## src/rtl/brick_operand_sequencer_pkg.sv

```systemverilog
// Shared constants, state/pass encodings and shift lookup for the
// bit-brick operand sequencer.
package brick_operand_sequencer_pkg;

  localparam int unsigned LANES   = 16;
  localparam int unsigned BRICK_W = 2;
  localparam int unsigned OP_W    = 2 * BRICK_W;
  localparam int unsigned PACK_W  = LANES * BRICK_W;

  localparam logic [3:0] SH0 = 4'd0;
  localparam logic [3:0] SH2 = 4'd2;
  localparam logic [3:0] SH4 = 4'd4;

  typedef enum logic {IDLE, ISSUE} state_t;

  // Pass naming: first letter = activation brick, second = weight brick.
  typedef enum logic [1:0] {P_LL, P_HL, P_LH, P_HH} pass_t;

  function automatic logic [3:0] pass_shift(input pass_t p);
    case (p)
      P_LL:    return SH0;
      P_HH:    return SH4;
      default: return SH2;
    endcase
  endfunction

endpackage

```

## src/rtl/brick_operand_sequencer_brick_pack.sv

```systemverilog
// Selects the low or high brick of every lane of an operand vector
// and packs the selected bricks densely.
module brick_pack
  import brick_operand_sequencer_pkg::*;
#(
  parameter int unsigned N_LANES = LANES,
  parameter int unsigned B_W     = BRICK_W
) (
  input  logic [N_LANES*2*B_W-1:0] vec,
  input  logic                     sel_hi,
  output logic [N_LANES*B_W-1:0]   bricks
);

  always_comb begin
    bricks = '0;
    for (int unsigned k = 0; k < N_LANES; k++) begin
      bricks[k*B_W +: B_W] = sel_hi ? vec[k*2*B_W + B_W +: B_W]
                                    : vec[k*2*B_W +: B_W];
    end
  end

endmodule

```

## src/rtl/brick_operand_sequencer.sv

```systemverilog
// Producer side of the bit-brick PE interface: captures one operand vector
// and issues its brick passes (4 in 4-bit mode, 1 in 2-bit mode).
module brick_operand_sequencer #(
  parameter int unsigned LANES   = 16,
  parameter int unsigned BRICK_W = 2
) (
  input  logic                       i_clk,
  input  logic                       i_rst,
  input  logic                       i_valid,
  output logic                       o_ready,
  input  logic [LANES*2*BRICK_W-1:0] i_act_vec,
  input  logic [LANES*2*BRICK_W-1:0] i_wgt_vec,
  input  logic                       i_A_signed,
  input  logic                       i_W_signed,
  input  logic                       i_mode_2b,
  output logic                       o_valid,
  input  logic                       i_out_ready,
  output logic [LANES*BRICK_W-1:0]   o_activation,
  output logic [LANES*BRICK_W-1:0]   o_weight,
  output logic                       o_A_signed,
  output logic                       o_W_signed,
  output logic [3:0]                 o_shift_amount,
  output logic [1:0]                 o_pass_idx,
  output logic                       o_last
);
  import brick_operand_sequencer_pkg::*;

  localparam int unsigned VEC_W = LANES * 2 * BRICK_W;
  localparam int unsigned PK_W  = LANES * BRICK_W;

  state_t             state, state_nxt;
  pass_t              pass_q, pass_nxt;
  logic               load;
  logic [VEC_W-1:0]   cap_act, cap_wgt;
  logic               cap_A, cap_W, cap_mode;
  logic               accept, advance;
  logic [VEC_W-1:0]   src_act, src_wgt;
  logic               src_A, src_W, src_mode;
  logic               act_hi, wgt_hi;
  logic [PK_W-1:0]    act_pk, wgt_pk;
  logic               nxt_A_s, nxt_W_s, nxt_last;
  logic [3:0]         nxt_shift;

  // Accepting on the last-pass handshake keeps back-to-back vectors bubble-free.
  assign o_ready = !i_rst && ((state == IDLE) || (o_last && i_out_ready));
  assign accept  = i_valid && o_ready;
  assign advance = o_valid && i_out_ready;

  // Pass 0 is built straight from the inputs on accept so it appears next cycle.
  assign src_act  = accept ? i_act_vec  : cap_act;
  assign src_wgt  = accept ? i_wgt_vec  : cap_wgt;
  assign src_A    = accept ? i_A_signed : cap_A;
  assign src_W    = accept ? i_W_signed : cap_W;
  assign src_mode = accept ? i_mode_2b  : cap_mode;

  brick_pack #(.N_LANES(LANES), .B_W(BRICK_W)) u_pack_act (
    .vec    (src_act),
    .sel_hi (act_hi),
    .bricks (act_pk)
  );

  brick_pack #(.N_LANES(LANES), .B_W(BRICK_W)) u_pack_wgt (
    .vec    (src_wgt),
    .sel_hi (wgt_hi),
    .bricks (wgt_pk)
  );

  always_ff @(posedge i_clk or posedge i_rst) begin
    if (i_rst) begin
      state          <= IDLE;
      pass_q         <= P_LL;
      cap_act        <= '0;
      cap_wgt        <= '0;
      cap_A          <= 1'b0;
      cap_W          <= 1'b0;
      cap_mode       <= 1'b0;
      o_valid        <= 1'b0;
      o_activation   <= '0;
      o_weight       <= '0;
      o_A_signed     <= 1'b0;
      o_W_signed     <= 1'b0;
      o_shift_amount <= '0;
      o_pass_idx     <= '0;
      o_last         <= 1'b0;
    end else begin
      state   <= state_nxt;
      o_valid <= (state_nxt == ISSUE);
      if (accept) begin
        cap_act  <= i_act_vec;
        cap_wgt  <= i_wgt_vec;
        cap_A    <= i_A_signed;
        cap_W    <= i_W_signed;
        cap_mode <= i_mode_2b;
      end
      if (load) begin
        pass_q         <= pass_nxt;
        o_activation   <= act_pk;
        o_weight       <= wgt_pk;
        o_A_signed     <= nxt_A_s;
        o_W_signed     <= nxt_W_s;
        o_shift_amount <= nxt_shift;
        o_pass_idx     <= pass_nxt;
        o_last         <= nxt_last;
      end
    end
  end

  always_comb begin
    state_nxt = state;
    pass_nxt  = pass_q;
    load      = 1'b0;
    case (state)
      IDLE:    if (accept) state_nxt = ISSUE;
      ISSUE:   if (advance && o_last && !accept) state_nxt = IDLE;
      default: state_nxt = IDLE;
    endcase
    if (accept) begin
      pass_nxt = P_LL;
      load     = 1'b1;
    end else if (advance && !o_last) begin
      load = 1'b1;
      case (pass_q)
        P_LL:    pass_nxt = P_HL;
        P_HL:    pass_nxt = P_LH;
        default: pass_nxt = P_HH;
      endcase
    end
  end

  always_comb begin
    act_hi    = !src_mode && ((pass_nxt == P_HL) || (pass_nxt == P_HH));
    wgt_hi    = !src_mode && ((pass_nxt == P_LH) || (pass_nxt == P_HH));
    nxt_A_s   = src_A && (src_mode || act_hi);
    nxt_W_s   = src_W && (src_mode || wgt_hi);
    nxt_shift = src_mode ? SH0 : pass_shift(pass_nxt);
    nxt_last  = src_mode || (pass_nxt == P_HH);
  end

endmodule

```

## config.mk

```make
export PLATFORM = ihp-sg13g2
export DESIGN_NAME = brick_operand_sequencer
export DESIGN_NICKNAME = d
export VERILOG_FILES = /design/src/rtl/brick_operand_sequencer_pkg.sv /design/src/rtl/brick_operand_sequencer_brick_pack.sv /design/src/rtl/brick_operand_sequencer.sv
export SDC_FILE = /design/constraint.sdc
export NUM_CORES = 1
export LEC_CHECK = 0
export BUFFER_PORTS_ARGS = -buffer_cell sg13g2_buf_2
export CORE_UTILIZATION = 49
export DETAILED_ROUTE_END_ITERATION = 10
export GPL_TIMING_DRIVEN = 0
export PLACE_DENSITY = 0.78
export SLEW_MARGIN = 10
export SYNTH_ARGS = -nofsm -noshare
export SYNTH_HDL_FRONTEND = slang
export SYNTH_HIERARCHICAL = 1
export SYNTH_SLANG_ARGS = --single-unit
```

## constraint.sdc

```tcl
create_clock -name i_clk -period 3.7 [get_ports i_clk]
set_clock_uncertainty 0.2 [all_clocks]
set_input_delay 0.185 -clock i_clk [delete_from_list [all_inputs] [get_ports i_clk]]
set_output_delay 0.185 -clock i_clk [all_outputs]
set_load 0.01 [all_outputs]
```

==> summary.txt, run 1 <==
Switching power - 0.00183 W
CP Max Fanout - 8
CTS tree - built
Maximum clock rate - 0.349 GHz
Count of pins over their slew limit - 0
Max-fanout violation count - 0
Core area - 32200 um^2
Die ar. - 47100 um^2
Clock power frac - 0.211
Final ANT Viol Nets - 0
CP Launch Type - input pin
CTS buffer count - 31
Crit path cell chain - dlygate4sd3_1 > buf_2 > nand2_2 > a21oi_2 > buf_8 > buf_1 > buf_16 > buf_1 > buf_16 > buf_1 > mux2_1 > mux2_1 > mux2_1
Diode count - 0
Comb power frac - 0.269
Die width - 217 um
DR iter-0 viols - 235
Vias in the first global route - 6585
Sequential power share - 0.521
Share of post-route cells with drive strength above 1 - 0.291
Vias - 5865
Residual DRC - 0
Status - finished clean
# fillers - 1240
Worst Hold Launch - i_rst
Worst-Margin Slew - 0.566 ns
Fin nets - 1104
Final WS setup - 0.835 ns
Post-place setup slack - 0.905 ns
Pwr dens - 399 nW/um^2
RSZ-0062 raised after global routing - no
Initial antenna violation count - 0
Dominant cell type by area after synthesis - dfrbpq_1
FF-to-FF Start - o_last
Via density - 6.05
Number of hold buffers added after cts - 133
Reg clk slew, reported paths - 0.03 ns
Final worst-path cycle share - 0.774
GRT Util Overall - 0.0999
Worst EP arrival - 2.83 ns
Sw Ratio - 0.206
Register bit total from synthesis - 203
GRT Residual Overflow - 0
Initial core utilization - 0.504
Critical path's largest stage delay - 0.44 ns
Post-CTS Setup Bufs - 0
Largest net degree at the start of global routing - 9
Max transition margin - 0.774
VDD IR max - 0.00437 V
Post-route minimum period - 2.86 ns
CP Launch Point - i_out_ready
Port bufs - 207
Kind of critical path - input pin to flip-flop
Clk buf depth - 3
Layout area overhead - 36.7%
Max stage delay cell, worst path - buf_1
Setup crit end kind - flip-flop
Pre-antenna DRT Iters - 4
Ports - 210
CP delay by family, top - buffers and inverters
Top cell type's share of synthesized area - 0.613
Post-Syn Area - 16200 um^2
CTS root buffer - buf_8
Post-DP HPWL - 25.3 mm
Leakage power - 889 nW
Min-delay worst type - input pin to flip-flop
Metal3 wire length - 15.4 mm
Clock latency on the worst-skew pair - 0.30 ns
Clock Sinks - 203
Int Power - 0.00702 W
YS warnings - 5
Synthesized instance count - 531
Distinct cells, synth - 26
Syn Area/Cell - 30.6 um^2
Routed length per instance - 37.2 um
Final Hold Violating Endpoints - 0
H-tree Lvls - 2
Max cap viols - 0
Tapcell Cnt - 0
Sequential area share after synthesis - 0.613
WL Metal2 - 20.4 mm
CP Buf/Inv Count - 8
Die Span Y - 217 um
GP Congestion - 0.587
First-pass GRT wire length - 53.8 mm
Resized Gates After CTS - 0
Synth top area cells - dfrbpq_1 (61%), mux2_1 (29%), buf_16 (6.4%), buf_8 (1.0%), mux2_2 (0.49%)
Final setup vio count - 0
WP data required - 3.67 ns
Sum Neg Setup Slack - 0 ns
Rows - 47
Routed length on Metal4 - 273 um
DRT Wirelength - 36.1 mm
==> per-layer routing <==
metal / vias up / global-route usage / part of all wire
Metal4: 0 / 0 / 0.0076
Metal2: 2865 / 0.261 / 0.57
Metal1: 2942 / - / -
Metal5: - / 0 / 0
Metal3: 58 / 0.150 / 0.43
==> cell usage after synthesis <==
cell type,n
nand2_2,1
nand2_1,4
nand2b_1,1
nand2b_2,1
mux2_1,255
tielo,1
a221oi_1,1
dfrbpq_1,203
or3_1,1
nor2b_1,2
o21ai_1,6
inv_1,5
buf_1,2
nor2b_2,1
nand3b_1,2
a22oi_1,1
buf_8,7
buf_16,23
a21oi_1,3
a21o_1,1
and3_1,1
nor3_1,1
buf_4,2
a21oi_2,1
mux2_2,4
nor2_1,1
==> layout make-up <==
type	count	area, um^2	area share
inverters	5	29.0	0.00131
plain buffers	34	1250	0.0564
tie cells	2	14.5	0.000654
clock buffers	34	1430	0.0646
repair buffers	404	4510	0.203
flip-flops and latches	203	9940	0.448
multi-input cells	288	5000	0.225
==> final timing paths <==
| path | endpoint | cells past startpoint | slack (ns) |
|---|---|---|---|
| worst max-delay path | o_weight[16] | 13 | 0.84 |
| worst min-delay path | pass_q[0] | 3 | 0.05 |
| worst max register to register | o_weight[16] | 11 | 0.95 |
| worst min register to register | o_A_signed | 2 | 0.09 |
| max in group asynchronous | o_activation[14] | 6 | 2.47 |
| min in group asynchronous | o_weight[29] | 4 | 0.24 |
==> placed cells by master, fill, tap and decap left out, drive strengths merged <==
cell and instances:
tielo 2, nor3 1, a221oi 1, a22oi 1
mux2 259, a21oi 4, buf 339, nand3b 2
a21o 1, or3 1, nor2 1, dfrbpq 203
nand2 5, nand2b 2, o21ai 6, inv 5
and3 1, dlygate4sd3 133, nor2b 3
==> power groups by stage <==
stage	logic [W]	clock network, W	registers, W
2_1_floorplan	0.00150	0	0.00461
3_3_place_gp	0.00212	0	0.00460
3_5_place_dp	0.00226	0	0.00460
4_1_cts	0.00236	0.00187	0.00460
5_1_grt	0.00254	0.00195	0.00466
6_report	0.00238	0.00186	0.00461
==> cell families after synthesis <==
logic type,count (synthesis),share of synthesized area
mux,259,0.290
flops,203,0.613
buf+inv,39,0.0788
simple gates,16,0.00995
compound gates,13,0.00827
other cells,1,0.000447
==> state kept, by name, indices dropped and copies added (netlist names), 2 cells and up <==
signal          cells
cap_act            64
cap_wgt            64
o_activation       32
o_shift_amount      2
o_weight           32
pass_q              2
==> worst min-delay path, cell delays in order <==
cell and delay, ns:
buf_2 0.07, a21oi_1 0.10, a221oi_1 0.14
==> metrics by stage <==
step                      std cells  power (W)  cell area (um^2)  hold slack, ns  utilization
after global placement          739    0.00672             18100          0.0761        0.562
after detailed placement        803    0.00687             18600          0.0840        0.577
after CTS                       970    0.00883             22200          0.0178        0.688
final                           970    0.00885             22200          0.0541        0.688
after floorplan                 532    0.00611             16200          0.0873            -
after global routing            970    0.00915             22200          0.0266        0.688
No activity file was read; power rests on OpenSTA's default activity.
==> run 2, diff against run 1 <==
--- a/config.mk
+++ b/config.mk
@@ -5,11 +5,12 @@
 export SDC_FILE = /design/constraint.sdc
 export NUM_CORES = 1
 export LEC_CHECK = 0
+export ABC_AREA = 1
 export BUFFER_PORTS_ARGS = -buffer_cell sg13g2_buf_2
-export CORE_UTILIZATION = 49
+export CORE_UTILIZATION = 55
 export DETAILED_ROUTE_END_ITERATION = 10
 export GPL_TIMING_DRIVEN = 0
-export PLACE_DENSITY = 0.78
+export PLACE_DENSITY = 0.82
 export SLEW_MARGIN = 10
 export SYNTH_ARGS = -nofsm -noshare
 export SYNTH_HDL_FRONTEND = slang
==> constraint.sdc (replaced) <==
create_clock -name i_clk -period 2.9 [get_ports i_clk]
set_clock_uncertainty 0.2 [all_clocks]
set_input_delay 0.145 -clock i_clk [delete_from_list [all_inputs] [get_ports i_clk]]
set_output_delay 0.145 -clock i_clk [all_outputs]
set_load 0.01 [all_outputs]
==> summary.txt, run 2 <==
Status - finished clean (unchanged)
Clock Sinks - 203 (unchanged)
Post-Syn Area - 16900 um^2 (was 16200 um^2)
Diode count - 0 (unchanged)
Post-synth top flop - dfrbpq_1 (unchanged)
Final ANT Viol Nets - 0 (unchanged)
Routed length per instance - 35.1 um (was 37.2 um)
CTS buffer count - 31 (unchanged)
Pre-antenna DRT Iters - 4 (unchanged)
CP Max Fanout - 8 (unchanged)
Initial antenna violation count - 0 (unchanged)
Post-route minimum period - 2.76 ns
Final WS setup - 0.135 ns (was 0.835 ns)
Maximum clock rate - 0.362 GHz
Dominant cell type by area after synthesis - dfrbpq_1 (unchanged)
CTS tree - built (unchanged)
FF-to-FF Start - o_last (unchanged)
DRT Wirelength - 39.8 mm (was 36.1 mm)
Ports - 210 (unchanged)
Syn Area/Cell - 24.5 um^2 (was 30.6 um^2)
WP data required - 2.88 ns (was 3.67 ns)
Worst Hold Launch - i_mode_2b (was i_rst)
Clk buf depth - 3 (unchanged)
Worst hold slack - 0.0632 ns (was 0.0541 ns)
Switching power - 0.00276 W (was 0.00183 W)
Max-fanout violation count - 0 (unchanged)
Initial core utilization - 0.557 (was 0.504)
RSZ-0062 raised after global routing - no (unchanged)
Post-CTS Setup Bufs - 0 (unchanged)
Final core occ - 0.754 (was 0.688)
Die ar. - 44200 um^2 (was 47100 um^2)
CP Launch Type - input pin (unchanged)
Post-place setup slack - -0.324 ns (was 0.905 ns)
Synth top area cells - dfrbpq_1 (59%), mux2_1 (21%), nand2_2 (7.9%), nand2_1 (4.0%), buf_16 (3.2%) (was dfrbpq_1 (61%), mux2_1 (29%), buf_16 (6.4%), buf_8 (1.0%), mux2_2 (0.49%))
Share of post-route cells with drive strength above 1 - 0.359 (was 0.291)
Max cap viols - 0 (unchanged)
Crit Reg-Reg Endpoint - o_weight[14] (was o_weight[16])
Post-DP HPWL - 25.8 mm (was 25.3 mm)
GP Congestion - 0.560 (was 0.587)
Core area - 30400 um^2 (was 32200 um^2)
Kind of critical path - input pin to flip-flop (unchanged)
Max transition margin - 0.852 (was 0.774)
Largest net degree at the start of global routing - 9 (unchanged)
Final worst-path cycle share - 0.953
Leakage power - 732 nW (was 889 nW)
Fin nets - 1268 (was 1104)
Worst EP arrival - 2.74 ns (was 2.83 ns)
Register bit total from synthesis - 203 (unchanged)
Int Power - 0.00914 W (was 0.00702 W)
WL Metal2 - 22.1 mm (was 20.4 mm)
Synthesized instance count - 690 (was 531)
First-pass GRT wire length - 59.1 mm (was 53.8 mm)
Sw Ratio - 0.232 (was 0.206)
Most common cell in the netlist - dfrbpq_1 (was mux2_1)
R2r setup slk - 0.45 ns (was 0.95 ns)
Min-delay worst type - input pin to flip-flop (unchanged)
VDD IR max - 0.0134 V (was 0.00437 V)
Rows - 46 (was 47)
Layout area overhead - 35.5% (was 36.7%)
Sequential power share - 0.510 (was 0.521)
Die Span Y - 210 um (was 217 um)
Most common cell after layout, fill and taps aside - buf_2 (was mux2_1)
Worst hold stages - 6 (was 3)
CTS root buffer - buf_8 (unchanged)
Distinct cells, synth - 19 (was 26)
Sequential area share after synthesis - 0.588 (was 0.613)
Clock latency on the worst-skew pair - 0.29 ns (was 0.30 ns)
GRT Util Overall - 0.118 (was 0.0999)
Top cell type's share of synthesized area - 0.588 (was 0.613)
H-tree Lvls - 2 (unchanged)
YS warnings - 5 (unchanged)
Metal3 wire length - 16.7 mm (was 15.4 mm)
Port bufs - 207 (unchanged)
Die width - 210 um (was 217 um)
Largest registers - cap_act: 64 flops, cap_wgt: 64 flops (unchanged)
Final Hold Violating Endpoints - 0 (unchanged)
Comb power frac - 0.288 (was 0.269)
Vias - 6725 (was 5865)
Total power - 0.0119 W (was 0.00885 W)
Final setup vio count - 0 (unchanged)
GRT Residual Overflow - 0 (unchanged)
Most frequent cells in the layout - buf_2 (210), dfrbpq_1 (203), mux2_1 (192) (was mux2_1 (255), buf_2 (207), dfrbpq_1 (203))
Count of pins over their slew limit - 0 (unchanged)
Reg2Reg Depth - 14 (was 11)
WHS Endpoint - o_shift_amount[2] (was pass_q[0])
Residual DRC - 0 (unchanged)
Tapcell Cnt - 0 (unchanged)
Worst-Margin Slew - 0.371 ns (was 0.566 ns)
DR iter-0 viols - 371 (was 235)
Pwr dens - 520 nW/um^2 (was 399 nW/um^2)
Routed length on Metal4 - 987 um (was 273 um)
Vias in the first global route - 7252 (was 6585)
Setup crit end kind - flip-flop (unchanged)
Commonest cells in the netlist - dfrbpq_1 (203), mux2_1 (192), nand2_2 (123) (was mux2_1 (255), dfrbpq_1 (203), buf_16 (23))
Via density - 5.93 (was 6.05)
Clock power frac - 0.201 (was 0.211)
Reg clk slew, reported paths - 0.03 ns (about the same)
[run 2: layer usage]
| layer | track usage | part of all wire | vias up |
|---|---|---|---|
| Metal4 | 0.00361 | 0.025 | 0 |
| Metal2 | 0.311 | 0.55 | 3247 |
| Metal1 | - | - | 3340 |
| Metal5 | 0 | 0 | - |
| Metal3 | 0.174 | 0.42 | 138 |
[run 2: power groups by stage]
stage	clock network, W	logic [W]	registers (W)
final	0.00239	0.00343	0.00608
after global routing	0.00248	0.00367	0.00616
after CTS	0.00238	0.00335	0.00605
after detailed placement	0	0.00324	0.00604
after global placement	0	0.00305	0.00605
after floorplan	0	0.00220	0.00605
[run 2: area by class of cell]
cell class	instances	area (um^2)
Sequential cell	203	9940
Multi-Input combinational cell	429	5680
Fill cell	1080	7470
Clock buffer	34	1430
Tie cell	2	14.5
Timing Repair Buffer	409	4550
Buffer	40	1120
Inverter	17	156
[run 2: critical path, stage by stage]
cell and delay [ns]:
buf_2 0.07, inv_4 0.02, buf_1 0.13, buf_1 0.16, buf_1 0.14, buf_1 0.14
buf_2 0.15, nand3_1 0.06, buf_2 0.10, buf_8 0.08, buf_1 0.24, buf_16 0.15
buf_2 0.22, buf_8 0.14, buf_1 0.24, mux2_1 0.27, nand2_1 0.10, nand2_2 0.07
mux2_1 0.11
[run 2: logic make-up (layout without fill, tap and decap cells)]
logic type / after synthesis / after routing / share of synthesized area
buffers and inverters: 57 / 500 / 0.0752
multiplexers: 192 / 192 / 0.206
flip-flops: 203 / 203 / 0.588
other: 1 / 2 / 0.000429
AND/OR/NAND/NOR: 233 / 233 / 0.128
AO/OA/AOI/OAI: 4 / 4 / 0.00215
[run 2: repair_timing]
| action | in CTS | in global routing |
|---|---|---|
| hold buffers | 133 | 0 |
| resized for setup | 0 | 2 |
| hold endpoints to repair | 132 | 0 |
| endpoints found under the setup margin | 0 | 37 |
[run 2: worst max-delay path by stage]
stage,start,endpoint,slack [ns],cells after the start
6_report,i_rst,o_weight[14],0.14,19
5_1_grt,i_rst,o_weight[14],0.04,19
4_1_cts,i_rst,o_activation[26],0.007,19
3_5_place_dp,i_rst,o_activation[26],-0.32,19
3_3_place_gp,i_rst,o_activation[3],0.16,12
2_1_floorplan,i_rst,o_weight[0],0.71,12
[run 2: stage by stage]
step / area [um^2] / std cells / TNS [ns]
2_1_floorplan: 16900 / 691 / 0
5_1_grt: 22900 / 1134 / 0
3_5_place_dp: 19300 / 967 / -15.66
6_report: 22900 / 1134 / 0
3_3_place_gp: 18800 / 898 / 0
4_1_cts: 22900 / 1134 / 0
